===== src/rtl/pipeline_hazard_ctrl_pkg.sv =====
// Shared pipeline definitions: FSM state encoding, register address width,
// the NOP word the stage registers load on flush, and the per-cycle control
// bundle driven into the stage registers and the PC.
package pipeline_hazard_ctrl_pkg;

  // Default register-file address width used across the pipeline.
  localparam int REG_ADDR_W = 5;

  // Instruction word a stage register holds after a flush (sll $0,$0,0).
  localparam logic [31:0] NOP_INSTR = 32'h0000_0000;

  // Sequencer states.
  typedef enum logic [1:0] {
    ST_RUN      = 2'd0,
    ST_MEM_WAIT = 2'd1,
    ST_ERR      = 2'd2
  } state_t;

  // One cycle's worth of stage-register and PC control.
  typedef struct packed {
    logic pc_en;
    logic if_id_en;
    logic if_id_flush;
    logic id_ex_flush;
    logic ex_mem_en;
    logic mem_wb_en;
  } ctrl_t;

  // Whole pipeline held: nothing advances, nothing is cleared.
  localparam ctrl_t CTRL_FREEZE = '{
    pc_en: 1'b0, if_id_en: 1'b0, if_id_flush: 1'b0,
    id_ex_flush: 1'b0, ex_mem_en: 1'b0, mem_wb_en: 1'b0
  };

  // No hazard: every stage advances.
  localparam ctrl_t CTRL_PASS = '{
    pc_en: 1'b1, if_id_en: 1'b1, if_id_flush: 1'b0,
    id_ex_flush: 1'b0, ex_mem_en: 1'b1, mem_wb_en: 1'b1
  };

  // Taken branch: fetch the target, kill the two younger instructions.
  localparam ctrl_t CTRL_BRANCH = '{
    pc_en: 1'b1, if_id_en: 1'b1, if_id_flush: 1'b1,
    id_ex_flush: 1'b1, ex_mem_en: 1'b1, mem_wb_en: 1'b1
  };

  // Load-use: hold PC and IF/ID, insert one bubble into EX, drain the rest.
  localparam ctrl_t CTRL_BUBBLE = '{
    pc_en: 1'b0, if_id_en: 1'b0, if_id_flush: 1'b0,
    id_ex_flush: 1'b1, ex_mem_en: 1'b1, mem_wb_en: 1'b1
  };

  // Branch and load-use resolution once memory is not holding the pipe.
  // A taken branch wins because it kills the ID instruction that would
  // otherwise have needed the bubble.
  function automatic ctrl_t resolve_hazards(input logic br_taken,
                                            input logic load_use);
    if (br_taken) begin
      return CTRL_BRANCH;
    end else if (load_use) begin
      return CTRL_BUBBLE;
    end
    return CTRL_PASS;
  endfunction

endpackage


===== src/rtl/pipeline_hazard_ctrl_hazard_compare.sv =====
// Load-use detection: a load in EX whose destination is read by the
// instruction in ID. Register 0 is hard-wired and never creates a hazard.
// Purely combinational so the forwarding unit can reuse it.
module hazard_compare #(
  parameter int REG_ADDR_W = 5
) (
  input  logic [REG_ADDR_W-1:0] id_rs,
  input  logic [REG_ADDR_W-1:0] id_rt,
  input  logic                  id_uses_rt,
  input  logic                  ex_mem_read,
  input  logic [REG_ADDR_W-1:0] ex_rd,
  output logic                  load_use
);

  logic rd_nonzero;
  logic rs_match;
  logic rt_match;

  // Compare the EX destination against both ID source fields.
  always_comb begin
    rd_nonzero = (ex_rd != '0);
    rs_match   = (ex_rd == id_rs);
    rt_match   = id_uses_rt && (ex_rd == id_rt);
    load_use   = ex_mem_read && rd_nonzero && (rs_match || rt_match);
  end

endmodule


===== src/rtl/pipeline_hazard_ctrl.sv =====
// Central stall/flush sequencer for the five-stage pipeline. Drives the PC
// and stage-register enables/flushes for load-use bubbles, taken-branch
// flushes and multi-cycle data-memory waits, with a memory-wait watchdog
// and a saturating stall-cycle counter for debug.
module pipeline_hazard_ctrl #(
  parameter int REG_ADDR_W  = pipeline_hazard_ctrl_pkg::REG_ADDR_W,
  // Longest tolerated memory access in cycles; must be at least 2.
  parameter int MEM_TIMEOUT = 16,
  parameter int CNT_W       = 16
) (
  input  logic                  clk,
  input  logic                  rst,
  input  logic [REG_ADDR_W-1:0] id_rs,
  input  logic [REG_ADDR_W-1:0] id_rt,
  input  logic                  id_uses_rt,
  input  logic                  ex_mem_read,
  input  logic [REG_ADDR_W-1:0] ex_rd,
  input  logic                  br_taken,
  input  logic                  mem_req,
  input  logic                  mem_ready,
  output logic                  pc_en,
  output logic                  if_id_en,
  output logic                  if_id_flush,
  output logic                  id_ex_flush,
  output logic                  ex_mem_en,
  output logic                  mem_wb_en,
  output logic                  mem_timeout,
  output logic [CNT_W-1:0]      stall_cnt
);

  import pipeline_hazard_ctrl_pkg::*;

  localparam int WCNT_W = $clog2(MEM_TIMEOUT);
  localparam logic [WCNT_W-1:0] WCNT_LAST = WCNT_W'(MEM_TIMEOUT - 1);
  localparam logic [WCNT_W-1:0] WCNT_ONE  = WCNT_W'(1);

  state_t            state;
  state_t            state_nxt;
  logic [WCNT_W-1:0] wcnt;
  logic [WCNT_W-1:0] wcnt_nxt;
  logic              timeout_nxt;
  logic              load_use;
  logic              mem_busy;
  ctrl_t             ctrl;

  hazard_compare #(
    .REG_ADDR_W (REG_ADDR_W)
  ) u_hazard_compare (
    .id_rs       (id_rs),
    .id_rt       (id_rt),
    .id_uses_rt  (id_uses_rt),
    .ex_mem_read (ex_mem_read),
    .ex_rd       (ex_rd),
    .load_use    (load_use)
  );

  assign mem_busy = mem_req && !mem_ready;

  // State register, watchdog counter and sticky timeout flag.
  // NOTE: sequential state uses non-blocking assignments so every register
  // samples pre-edge values regardless of statement order.
  always_ff @(posedge clk or posedge rst) begin
    if (rst) begin
      state       <= ST_RUN;
      wcnt        <= '0;
      mem_timeout <= 1'b0;
    end else begin
      state       <= state_nxt;
      wcnt        <= wcnt_nxt;
      mem_timeout <= timeout_nxt;
    end
  end

  // Next-state logic: enter the wait on a stalled access, leave on ready,
  // trip the watchdog when the wait reaches MEM_TIMEOUT cycles.
  always_comb begin
    // NOTE: every variable gets a default before the case so no path
    // leaves it unassigned and no latch is inferred.
    state_nxt   = state;
    wcnt_nxt    = wcnt;
    timeout_nxt = mem_timeout;
    unique case (state)
      ST_RUN: begin
        if (mem_busy) begin
          state_nxt = ST_MEM_WAIT;
          wcnt_nxt  = WCNT_ONE;
        end
      end
      ST_MEM_WAIT: begin
        if (mem_ready) begin
          state_nxt = ST_RUN;
          wcnt_nxt  = '0;
        end else if (wcnt == WCNT_LAST) begin
          state_nxt   = ST_ERR;
          timeout_nxt = 1'b1;
        end else begin
          wcnt_nxt = wcnt + WCNT_ONE;
        end
      end
      ST_ERR: begin
        timeout_nxt = 1'b1;
      end
      default: begin
        state_nxt = ST_RUN;
        wcnt_nxt  = '0;
      end
    endcase
  end

  // Output logic: same-cycle control from state and current hazards.
  // Branch/load-use are only looked at when memory is not holding the pipe.
  always_comb begin
    ctrl = CTRL_FREEZE;
    unique case (state)
      ST_RUN: begin
        if (!mem_busy) begin
          ctrl = resolve_hazards(br_taken, load_use);
        end
      end
      ST_MEM_WAIT: begin
        if (mem_ready) begin
          ctrl = resolve_hazards(br_taken, load_use);
        end
      end
      default: begin
        ctrl = CTRL_FREEZE;
      end
    endcase
    if (rst) begin
      ctrl = CTRL_FREEZE;
    end
  end

  assign pc_en       = ctrl.pc_en;
  assign if_id_en    = ctrl.if_id_en;
  assign if_id_flush = ctrl.if_id_flush;
  assign id_ex_flush = ctrl.id_ex_flush;
  assign ex_mem_en   = ctrl.ex_mem_en;
  assign mem_wb_en   = ctrl.mem_wb_en;

  // Debug counter of cycles with the PC held; sticks at all-ones.
  always_ff @(posedge clk or posedge rst) begin
    if (rst) begin
      stall_cnt <= '0;
    end else if (!pc_en && (stall_cnt != '1)) begin
      stall_cnt <= stall_cnt + CNT_W'(1);
    end
  end

endmodule


===== config.mk =====
export PLATFORM = ihp-sg13g2
export DESIGN_NAME = pipeline_hazard_ctrl
export DESIGN_NICKNAME = d
export VERILOG_FILES = /design/src/rtl/pipeline_hazard_ctrl_pkg.sv /design/src/rtl/pipeline_hazard_ctrl_hazard_compare.sv /design/src/rtl/pipeline_hazard_ctrl.sv
export SDC_FILE = /design/constraint.sdc
export NUM_CORES = 1
export LEC_CHECK = 0
export BUFFER_PORTS_ARGS = -buffer_cell sg13g2_buf_2
export CORE_MARGIN = 20
export CORE_UTILIZATION = 39
export CTS_BUF_LIST = sg13g2_buf_4 sg13g2_buf_8
export CTS_CLUSTER_DIAMETER = 150
export DETAILED_ROUTE_END_ITERATION = 16
export SETUP_SLACK_MARGIN = 0.2
export SLEW_MARGIN = 25
export SYNTH_ARGS = -nofsm -noshare
export SYNTH_HDL_FRONTEND = slang
export SYNTH_SLANG_ARGS = --single-unit

===== constraint.sdc =====
create_clock -name clk -period 2.5 [get_ports clk]
set_input_delay 0.25 -clock clk [delete_from_list [all_inputs] [get_ports clk]]
set_output_delay 0.25 -clock clk [all_outputs]
set_load 0.05 [all_outputs]

==> results of run 1 <==
[kinds of logic after synthesis]
family	after synthesis	synth area share
AOI/OAI and AO/OA	16	0.0736
muxes	1	0.00800
DFF	23	0.497
xor gates and xnor gates	23	0.147
buffers and inverters	12	0.0432
and+or+nand+nor	53	0.231
[layer usage]
metal   vias to the layer above  GRT usage  wire length, µm
Metal1                      552          -                -
Metal2                      443      0.115             2270
Metal3                        9     0.0719             1980
Metal4                        0          0               22
Metal5                        -          0                0
[where the power goes]
part           switching, W  internal [W]  total, W
sequential        0.0000449      0.000586  0.000631
clock             0.0000785     0.0000749  0.000154
combinational      0.000162     0.0000892  0.000251
total              0.000286      0.000751   0.00104
[critical path: cells and delay by family (launching register included)]
family,cells,cell delay [ns]
AO/OA/AOI/OAI,1,0.17
buffers and inverters,3,0.39
flip-flops,1,0.22
AND/OR/NAND/NOR,3,0.37
[flip-flops by register name, summed over array words and instances, names as in the netlist]
| signal | flops |
|---|---|
| wcnt | 4 |
| stall_cnt | 16 |
| mem_timeout | 1 |
| state | 2 |
[how the worst max path moves through the flow]
stage,endpoint,startpoint,cells after the start,slack [ns]
6_report,pc_en,state[0],7,0.90
5_1_grt,pc_en,state[0],7,0.74
4_1_cts,pc_en,state[0],7,0.89
3_5_place_dp,pc_en,ex_rd[2],8,0.96
3_3_place_gp,if_id_en,ex_rd[2],8,0.99
2_1_floorplan,pc_en,mem_req,8,0.54
[layout make-up]
| type | instances | area [µm²] | area share |
|---|---|---|---|
| inverter | 7 | 38.1 | 0.0140 |
| clock buffer | 5 | 72.6 | 0.0267 |
| multi-input combinational | 93 | 1040 | 0.383 |
| clock inverter | 1 | 5.44 | 0.00200 |
| sequential | 23 | 1130 | 0.414 |
| timing repair buffer | 49 | 435 | 0.160 |
[metrics by stage]
step | hold slack, ns | cell area, µm² | utilization
after floorplan | 0.263 | 2270 | -
after global placement | 0.275 | 2640 | 0.485
after detailed placement | 0.287 | 2640 | 0.485
after CTS | 0.261 | 2720 | 0.500
after global routing | 0.261 | 2720 | 0.500
final | 0.267 | 2720 | 0.500
[cells in the final DEF, fill, tap and decap left out, types with 6 or more instances in the layout]
cell / count
and2_1: 8
buf_2: 44
dfrbpq_1: 23
inv_1: 8
nand3_1: 13
nor2_1: 6
xnor2_1: 14
xor2_1: 9
==> metrics.yaml, run 1 <==
synth_cell_types: 26
core_um2: 5450
leakage_nw: 184
setup_ws_ns: 0.898
tightest_slew_ns: 0.280
htreeDepth: 2
total_power_w: 0.00104
drv_cap: 0
grt_pass1_vias: 1041
drc: 0
vias_per_cell: 5.64
numCtsBuffers: 5
grt_overflow: 0
period_share: 0.641
antenna_found_initial: 0
worst_hold_path_type: "input pin to flop"
r2r-start: "state[0]"
final_layout_size_suffix_gt1_frac: 0.298
relSlewSlack: 0.888
die_h_um: 116
cpPeakStageDelay_ns: 0.23
ys_top_cells_by_count: "23 x dfrbpq_1, 14 x xnor2_1, 13 x nand3_1"
final-hold-violation-count: 0
area_growth_pct: 20.0
placed_cells: 172
synth_area_per_cell_um2: 17.7
pre_cts_ws_ns: 0.956
crit_path_max_fanout: 8
max_freq_mhz: 624
totalWireLength_mm: 4.28
post_cts_resized: 0
holdBufCountCts: 0
die_area_um2: 13500
rr_worst_depth: 7
drv_fanout: 0
setup_viol: 0
first_pass_iters: 4
clock_path_buffers: 2
finClkSkew_ns: 0.00668
yosysSeqAreaShare: 0.497
synth_top_area_cell: "dfrbpq_1"
path_cells: "nor2_1 -> nor2_1 -> nor3_1 -> o21ai_1 -> buf_1 -> inv_1 -> buf_2"
syn_area_um2: 2270
cp_slowest_cell: "nor3_1"
startpoint_type: "flop"
die_w_um: 116
cpMostUsedCell: "nor2_1"
endpoint_kind: "primary output"
yosysTopAreaCellShare: 0.497
tns_ns: 0
critPathKind: "flop to primary output"
hp-start: "mem_ready"
post_drt_wl_per_cell_um: 24.0
place_congestion: 0.592
root_buffer: "buf_4"
io_buffers: 44
clk_latency_ns: 0.19
track_usage: 0.0454
n_fill_cell: 320
finalNetCount: 201
grt_max_degree: 9
syn-num-nets: 150
period_needed_ns: 1.60
hold_depth: 4
power_density_nw_per_um2: 381
post_cts.repair.setup_buffers: 0
synthFlopType: "dfrbpq_1"
initial_core_util: 0.416
worstPathRequired_ns: 2.25
via_count: 1004
yosysMostFrequentCell: "dfrbpq_1"
slew_viol_final: 0
ant_nets: 0
num_rows: 19
rsz0062_at_grt: "false"
yosys-top-cells-area: "dfrbpq_1 50%, xnor2_1 9.0%, xor2_1 5.8%, nand3_1 5.2%, and2_1 3.2%"
clkSinkCount: 23
ioPinCount: 45
first_iter_violations: 42
synth_seq_cells: 23
clkTransAtPathRegs_ns: 0.05
crit_arrival_ns: 1.35
min_to: "state[0]"
rrSetupSlack_ns: 1.23
ir_drop_mv: 5.00
antenna_cells: 0
status: "finished clean"
n_tap_cell: 0
cts_tree: "done"
grt_pass1_wl_mm: 6.71
ys_warn_count: 1
hpwl_mm: 3.48
netlist_instances: 128
r2r-end: "stall_cnt[14]"
finalNonFillerCells: 178
Note: power is estimated with default switching activity, not from simulation.
==> inputs of run 2 (changes only) <==
PLACE_DENSITY = 0.66   (was not set)
clock period = 1.4 ns   (was 2.5 ns; I/O delays follow)
==> metrics.yaml, run 2 (synthesis results as in run 1) <==
reg.largest.list: "stall_cnt: 16 flops, wcnt: 4 flops, state: 2 flops"  # unchanged
first_iter_violations: 33  # was 42
relSlewSlack: 0.905  # was 0.888
area_growth_pct: 25.8  # was 20.0%
numCtsBuffers: 5  # unchanged
placed_cells: 173  # was 172
power_density_nw_per_um2: 664  # was 381 nW/µm²
tns_ns: 0  # unchanged
final_layout_size_suffix_gt1_frac: 0.378  # was 0.298
core_um2: 5450  # unchanged
endpoint_kind: "flop"  # was primary output
pwr-share-seq: 0.600  # was 0.609
totalWireLength_mm: 4.52  # was 4.28 mm
power.switching_w: 0.000524  # was 0.000286 W
layout_commonest_cell: "buf_2"  # unchanged
largest_register_ffs: 16  # unchanged
vias_per_cell: 5.64  # about the same
ir_drop_mv: 3.10  # was 5.00 mV
top_register: "stall_cnt"  # unchanged
slew_viol_final: 0  # unchanged
drv_fanout: 0  # unchanged
io_buffers: 44  # unchanged
die_h_um: 116  # unchanged
period_share: 0.836
swShare: 0.277  # was 0.276
clkSinkCount: 23  # unchanged
finClkSkew_ns: 0.00575  # was 0.00668 ns
clock_path_buffers: 2  # unchanged
die_w_um: 116  # unchanged
initial_core_util: 0.416  # unchanged
hpwl_mm: 3.66  # was 3.48 mm
worstPathRequired_ns: 1.47  # was 2.25 ns
status: "finished clean"  # unchanged
ant_nets: 0  # unchanged
drv_cap: 0  # unchanged
num_rows: 19  # unchanged
grt_overflow: 0  # unchanged
final-hold-violation-count: 0  # unchanged
intPower_w: 0.00137  # was 0.000751 W
die_area_um2: 13500  # unchanged
p_clk_frac: 0.149  # was 0.148
via_count: 1044  # was 1004
drc: 0  # unchanged
finalNonFillerCells: 185  # was 178
first_pass_iters: 4  # unchanged
critPathKind: "flop to flop"  # was flop to primary output
htreeDepth: 2  # unchanged
setup_viol: 0  # unchanged
grt_max_degree: 9  # unchanged
ioPinCount: 45  # unchanged
crit_arrival_ns: 1.24  # was 1.35 ns
grt_pass1_wl_mm: 7.00  # was 6.71 mm
period_needed_ns: 1.17
rsz0062_at_grt: "true"  # was false
finalNetCount: 207  # was 201
worst_hold_path_type: "input pin to flop"  # unchanged
post_drt_wl_per_cell_um: 24.4  # was 24.0 µm
tightest_slew_ns: 0.237  # was 0.280 ns
layout_common_cells: "43 x buf_2, 14 x xnor2_1, 14 x dfrbpq_1, 13 x nand3_1"  # was 44 x buf_2, 23 x dfrbpq_1, 14 x xnor2_1, 13 x nand3_1, 9 x xor2_1
clk_latency_ns: 0.19  # about the same
root_buffer: "buf_4"  # unchanged
track_usage: 0.0475  # was 0.0454
crit_path_max_fanout: 6  # was 8
startpoint_type: "flop"  # unchanged
power_frac_comb: 0.251  # was 0.243
place_congestion: 0.561  # was 0.592
n_tap_cell: 0  # unchanged
clkTransAtPathRegs_ns: 0.05  # about the same
antenna_found_initial: 0  # unchanged
antenna_cells: 0  # unchanged
max_freq_mhz: 854
cts_tree: "done"  # unchanged
grt_pass1_vias: 1058  # was 1041
leakage_nw: 176  # was 184 nW
==> run 2: changes by cell type in the layout (fill, tap and decap cells not counted), sizes merged <==
cell / delta
inv: +1
buf: +6
==> run 2: through the flow <==
| step | area, µm² | hold WS (ns) | util | total power (W) | setup slack, ns |
|---|---|---|---|---|---|
| after detailed placement | 2680 | 0.277 | 0.493 | 0.00161 | 0.0860 |
| after floorplan | 2320 | 0.263 | - | 0.00147 | 0.164 |
| after global placement | 2680 | 0.273 | 0.493 | 0.00161 | 0.131 |
| after CTS | 2790 | 0.138 | 0.512 | 0.00190 | 0.202 |
| after global routing | 2850 | 0.157 | 0.524 | 0.00197 | 0.172 |
| final | 2850 | 0.145 | 0.524 | 0.00189 | 0.229 |
==> run 2: worst paths after layout <==
check	start	endpoint	slack [ns]	cells past startpoint
worst max-delay path	stall_cnt[3]	stall_cnt[10]	0.23	6
worst min-delay path	mem_ready	state[0]	0.14	4
worst max register to register	stall_cnt[3]	stall_cnt[10]	0.23	6
worst min register to register	stall_cnt[3]	stall_cnt[3]	0.29	1
max in group asynchronous	rst	stall_cnt[10]	0.81	3
min in group asynchronous	rst	state[0]	0.28	2
==> run 2: layer usage <==
layer,up-vias,track usage,wire (µm)
Metal5,-,0,0
Metal4,0,0,28
Metal3,11,0.0659,1740
Metal2,466,0.133,2760
Metal1,567,-,-
==> run 2: power by group through the flow <==
stage	sequential [W]	combinational, W	clock, W
floorplan	0.00130	0.000167	0
global placement	0.00115	0.000459	0
detailed placement	0.00115	0.000462	0
CTS	0.00114	0.000469	0.000292
global route	0.00115	0.000509	0.000312
finish	0.00114	0.000475	0.000281
==> run 2: worst max-delay path: stages, from the launching register on <==
cell,delay [ns]
dfrbpq_2,0.20
and4_1,0.19
and2_1,0.12
nand3_1,0.11
a21oi_2,0.14
nand4_1,0.16
xnor2_1,0.12
==> run 2: timing repair <==
| item | CTS | global route |
|---|---|---|
| hold buffers | 0 | 0 |
| pin swaps | 2 | 10 |
| resized for setup | 0 | 10 |
| setup buffers | 3 | 2 |
| endpoints found under the setup margin | 3 | 17 |
==> run 2: cell type report <==
| cell class | instances | area (µm²) |
|---|---|---|
| clock inverter | 2 | 10.9 |
| sequential | 23 | 1140 |
| multi-input combinational | 93 | 1060 |
| inverter | 7 | 43.5 |
| clock buffer | 5 | 72.6 |
| fill | 320 | 2590 |
| timing repair buffer | 55 | 524 |
==> inputs of run 3 (changes only) <==
PLACE_DENSITY = not set   (was 0.66)
clock period = 1.17 ns   (was 1.4 ns; I/O delays follow)
==> metrics.yaml, run 3 (synthesis results as in run 1) <==
clkSinkCount: 23  # unchanged
final_util: 0.628  # was 0.524
core_um2: 5450  # unchanged
period_needed_ns: 1.15  # was 1.17 ns
die_area_um2: 13500  # unchanged
clock_path_buffers: 2  # unchanged
ioPinCount: 45  # unchanged
busiest_layer: "Metal2"  # unchanged
grt_max_degree: 9  # unchanged
cpPeakStageDelay_ns: 0.19  # was 0.20 ns
rr_worst_depth: 6  # unchanged
worst_hold_path_type: "input pin to flop"  # unchanged
hp-start: "mem_ready"  # unchanged
power_density_nw_per_um2: 704  # was 664 nW/µm²
area_growth_pct: 50.9  # was 25.8%
drc: 0  # unchanged
tightest_slew_ns: 0.177  # was 0.237 ns
place_congestion: 0.540  # was 0.561
crit_arrival_ns: 1.22  # was 1.24 ns
ant_nets: 0  # unchanged
fin_hold_ws_ns: 0.143  # was 0.145 ns
first_pass_iters: 4  # unchanged
rrSetupSlack_ns: 0.02  # was 0.23 ns
io_buffers: 44  # unchanged
hold_depth: 4  # unchanged
hpwl_mm: 3.77  # was 3.66 mm
die_w_um: 116  # unchanged
grt_pass1_wl_mm: 7.79  # was 7.00 mm
pre_cts_ws_ns: -0.0975  # was 0.0860 ns
total_power_w: 0.00241  # was 0.00189 W
layout_commonest_cell: "buf_2"  # unchanged
largest_register_ffs: 16  # unchanged
n_tap_cell: 0  # unchanged
crit_path_max_fanout: 6  # unchanged
via_count: 1153  # was 1044
antenna_found_initial: 0  # unchanged
drv_cap: 0  # unchanged
numCtsBuffers: 5  # unchanged
metal4_usage: 0  # unchanged
root_buffer: "buf_4"  # unchanged
slew_viol_final: 0  # unchanged
reg.largest.list: "stall_cnt: 16 flops, wcnt: 4 flops, state: 2 flops"  # unchanged
setup_viol: 0  # unchanged
grt_pass1_vias: 1185  # was 1058
initial_core_util: 0.416  # unchanged
holdBufCountCts: 0  # unchanged
r2r-start: "stall_cnt[3]"  # unchanged
startpoint_type: "flop"  # unchanged
setup_ws_ns: 0.0227  # was 0.229 ns
period_share: 0.981  # was 0.836
layout_common_cells: "38 x buf_2, 29 x buf_1, 14 x xnor2_1, 14 x dfrbpq_1, 13 x nand3_1"  # was 43 x buf_2, 14 x xnor2_1, 14 x dfrbpq_1, 13 x nand3_1
max_freq_mhz: 872  # was 854 MHz
post_drt_wl_per_cell_um: 23.8  # was 24.4 µm
final_layout_size_suffix_gt1_frac: 0.385  # was 0.378
cp_slowest_cell: "dfrbpq_2"  # unchanged
final-hold-violation-count: 0  # unchanged
rsz0062_at_grt: "true"  # unchanged
finalNetCount: 234  # was 207
relSlewSlack: 0.929  # was 0.905
worstPathRequired_ns: 1.24  # was 1.47 ns
totalWireLength_mm: 5.08  # was 4.52 mm
critPathKind: "flop to flop"  # unchanged
finClkSkew_ns: 0.00456  # was 0.00575 ns
clkTransAtPathRegs_ns: 0.05  # about the same
grt_overflow: 0  # unchanged
metal3_usage: 0.0688  # was 0.0659
leakage_nw: 158  # was 176 nW
drv_fanout: 0  # unchanged
die_h_um: 116  # unchanged
top_register: "stall_cnt"  # unchanged
groute.layer.metal2.usage: 0.151  # was 0.133
num_rows: 19  # unchanged
first_iter_violations: 75  # was 33
track_usage: 0.0522  # was 0.0475
r2r-end: "stall_cnt[10]"  # unchanged
clk_latency_ns: 0.19  # about the same
timing.critical_path.buf_inv: 0  # unchanged
min_to: "state[0]"  # unchanged
antenna_cells: 0  # unchanged
path_cells: "and4_1 -> and2_1 -> nand3_1 -> a21oi_2 -> nand4_1 -> xnor2_1"  # unchanged
cp_top_family: "simple AND/OR/NAND/NOR gates"  # unchanged
cts_tree: "done"  # unchanged
vias_per_cell: 5.41  # was 5.64
ir_drop_mv: 8.44  # was 3.10 mV
status: "finished clean"  # unchanged
htreeDepth: 2  # unchanged
endpoint_kind: "flop"  # unchanged
## run 3: cell types whose count changed in the layout (fill, tap and decap cells not counted), sizes merged
cell and change:
buf +27, inv +1
## run 3: area by class of cell
cell class | count | area [µm²]
fillers | 271 | 2020
flip-flops and latches | 23 | 1140
multi-input cells | 93 | 1080
repair buffers | 82 | 1060
clock buffers | 5 | 72.6
inverters | 7 | 52.6
clock inverters | 3 | 16.3
## run 3: worst min-delay path: stages
cell and delay, ns:
buf_2 0.06, nor2_1 0.05, nand2b_1 0.04, a21oi_1 0.03
## run 3: how the worst max path moves through the flow
stage / start / end / slack, ns / depth (start not counted)
final: stall_cnt[3] / stall_cnt[10] / 0.02 / 6
after global routing: stall_cnt[3] / stall_cnt[8] / -0.05 / 6
after CTS: stall_cnt[0] / stall_cnt[12] / 0.08 / 6
after detailed placement: ex_rd[2] / stall_cnt[10] / -0.1 / 9
after global placement: ex_rd[2] / stall_cnt[10] / -0.05 / 9
after floorplan: state[0] / stall_cnt[5] / -0.007 / 8
## run 3: repair_timing
item	CTS	global route
setup endpoints to repair	21	23
pin swaps	24	11
setup buffers	16	7
resized for setup	26	11
## run 3: layer usage
layer   part of all wire  wire [µm]
Metal4             0.018         90
Metal3              0.36       1810
Metal5                 0          0
Metal2              0.63       3180
## run 3: power by group
part           switching (W)  internal (W)
clock network       0.000179      0.000165
logic               0.000418      0.000311
registers          0.0000673       0.00127
total               0.000665       0.00174
## run 3: stage by stage
step / area (µm²) / std cells / setup TNS (ns)
final: 3420 / 213 / 0
after global routing: 3420 / 213 / -0.141
after CTS: 3230 / 206 / 0
after detailed placement: 2790 / 182 / -0.685
after global placement: 2790 / 182 / -0.284
after floorplan: 2370 / 128 / -0.0301
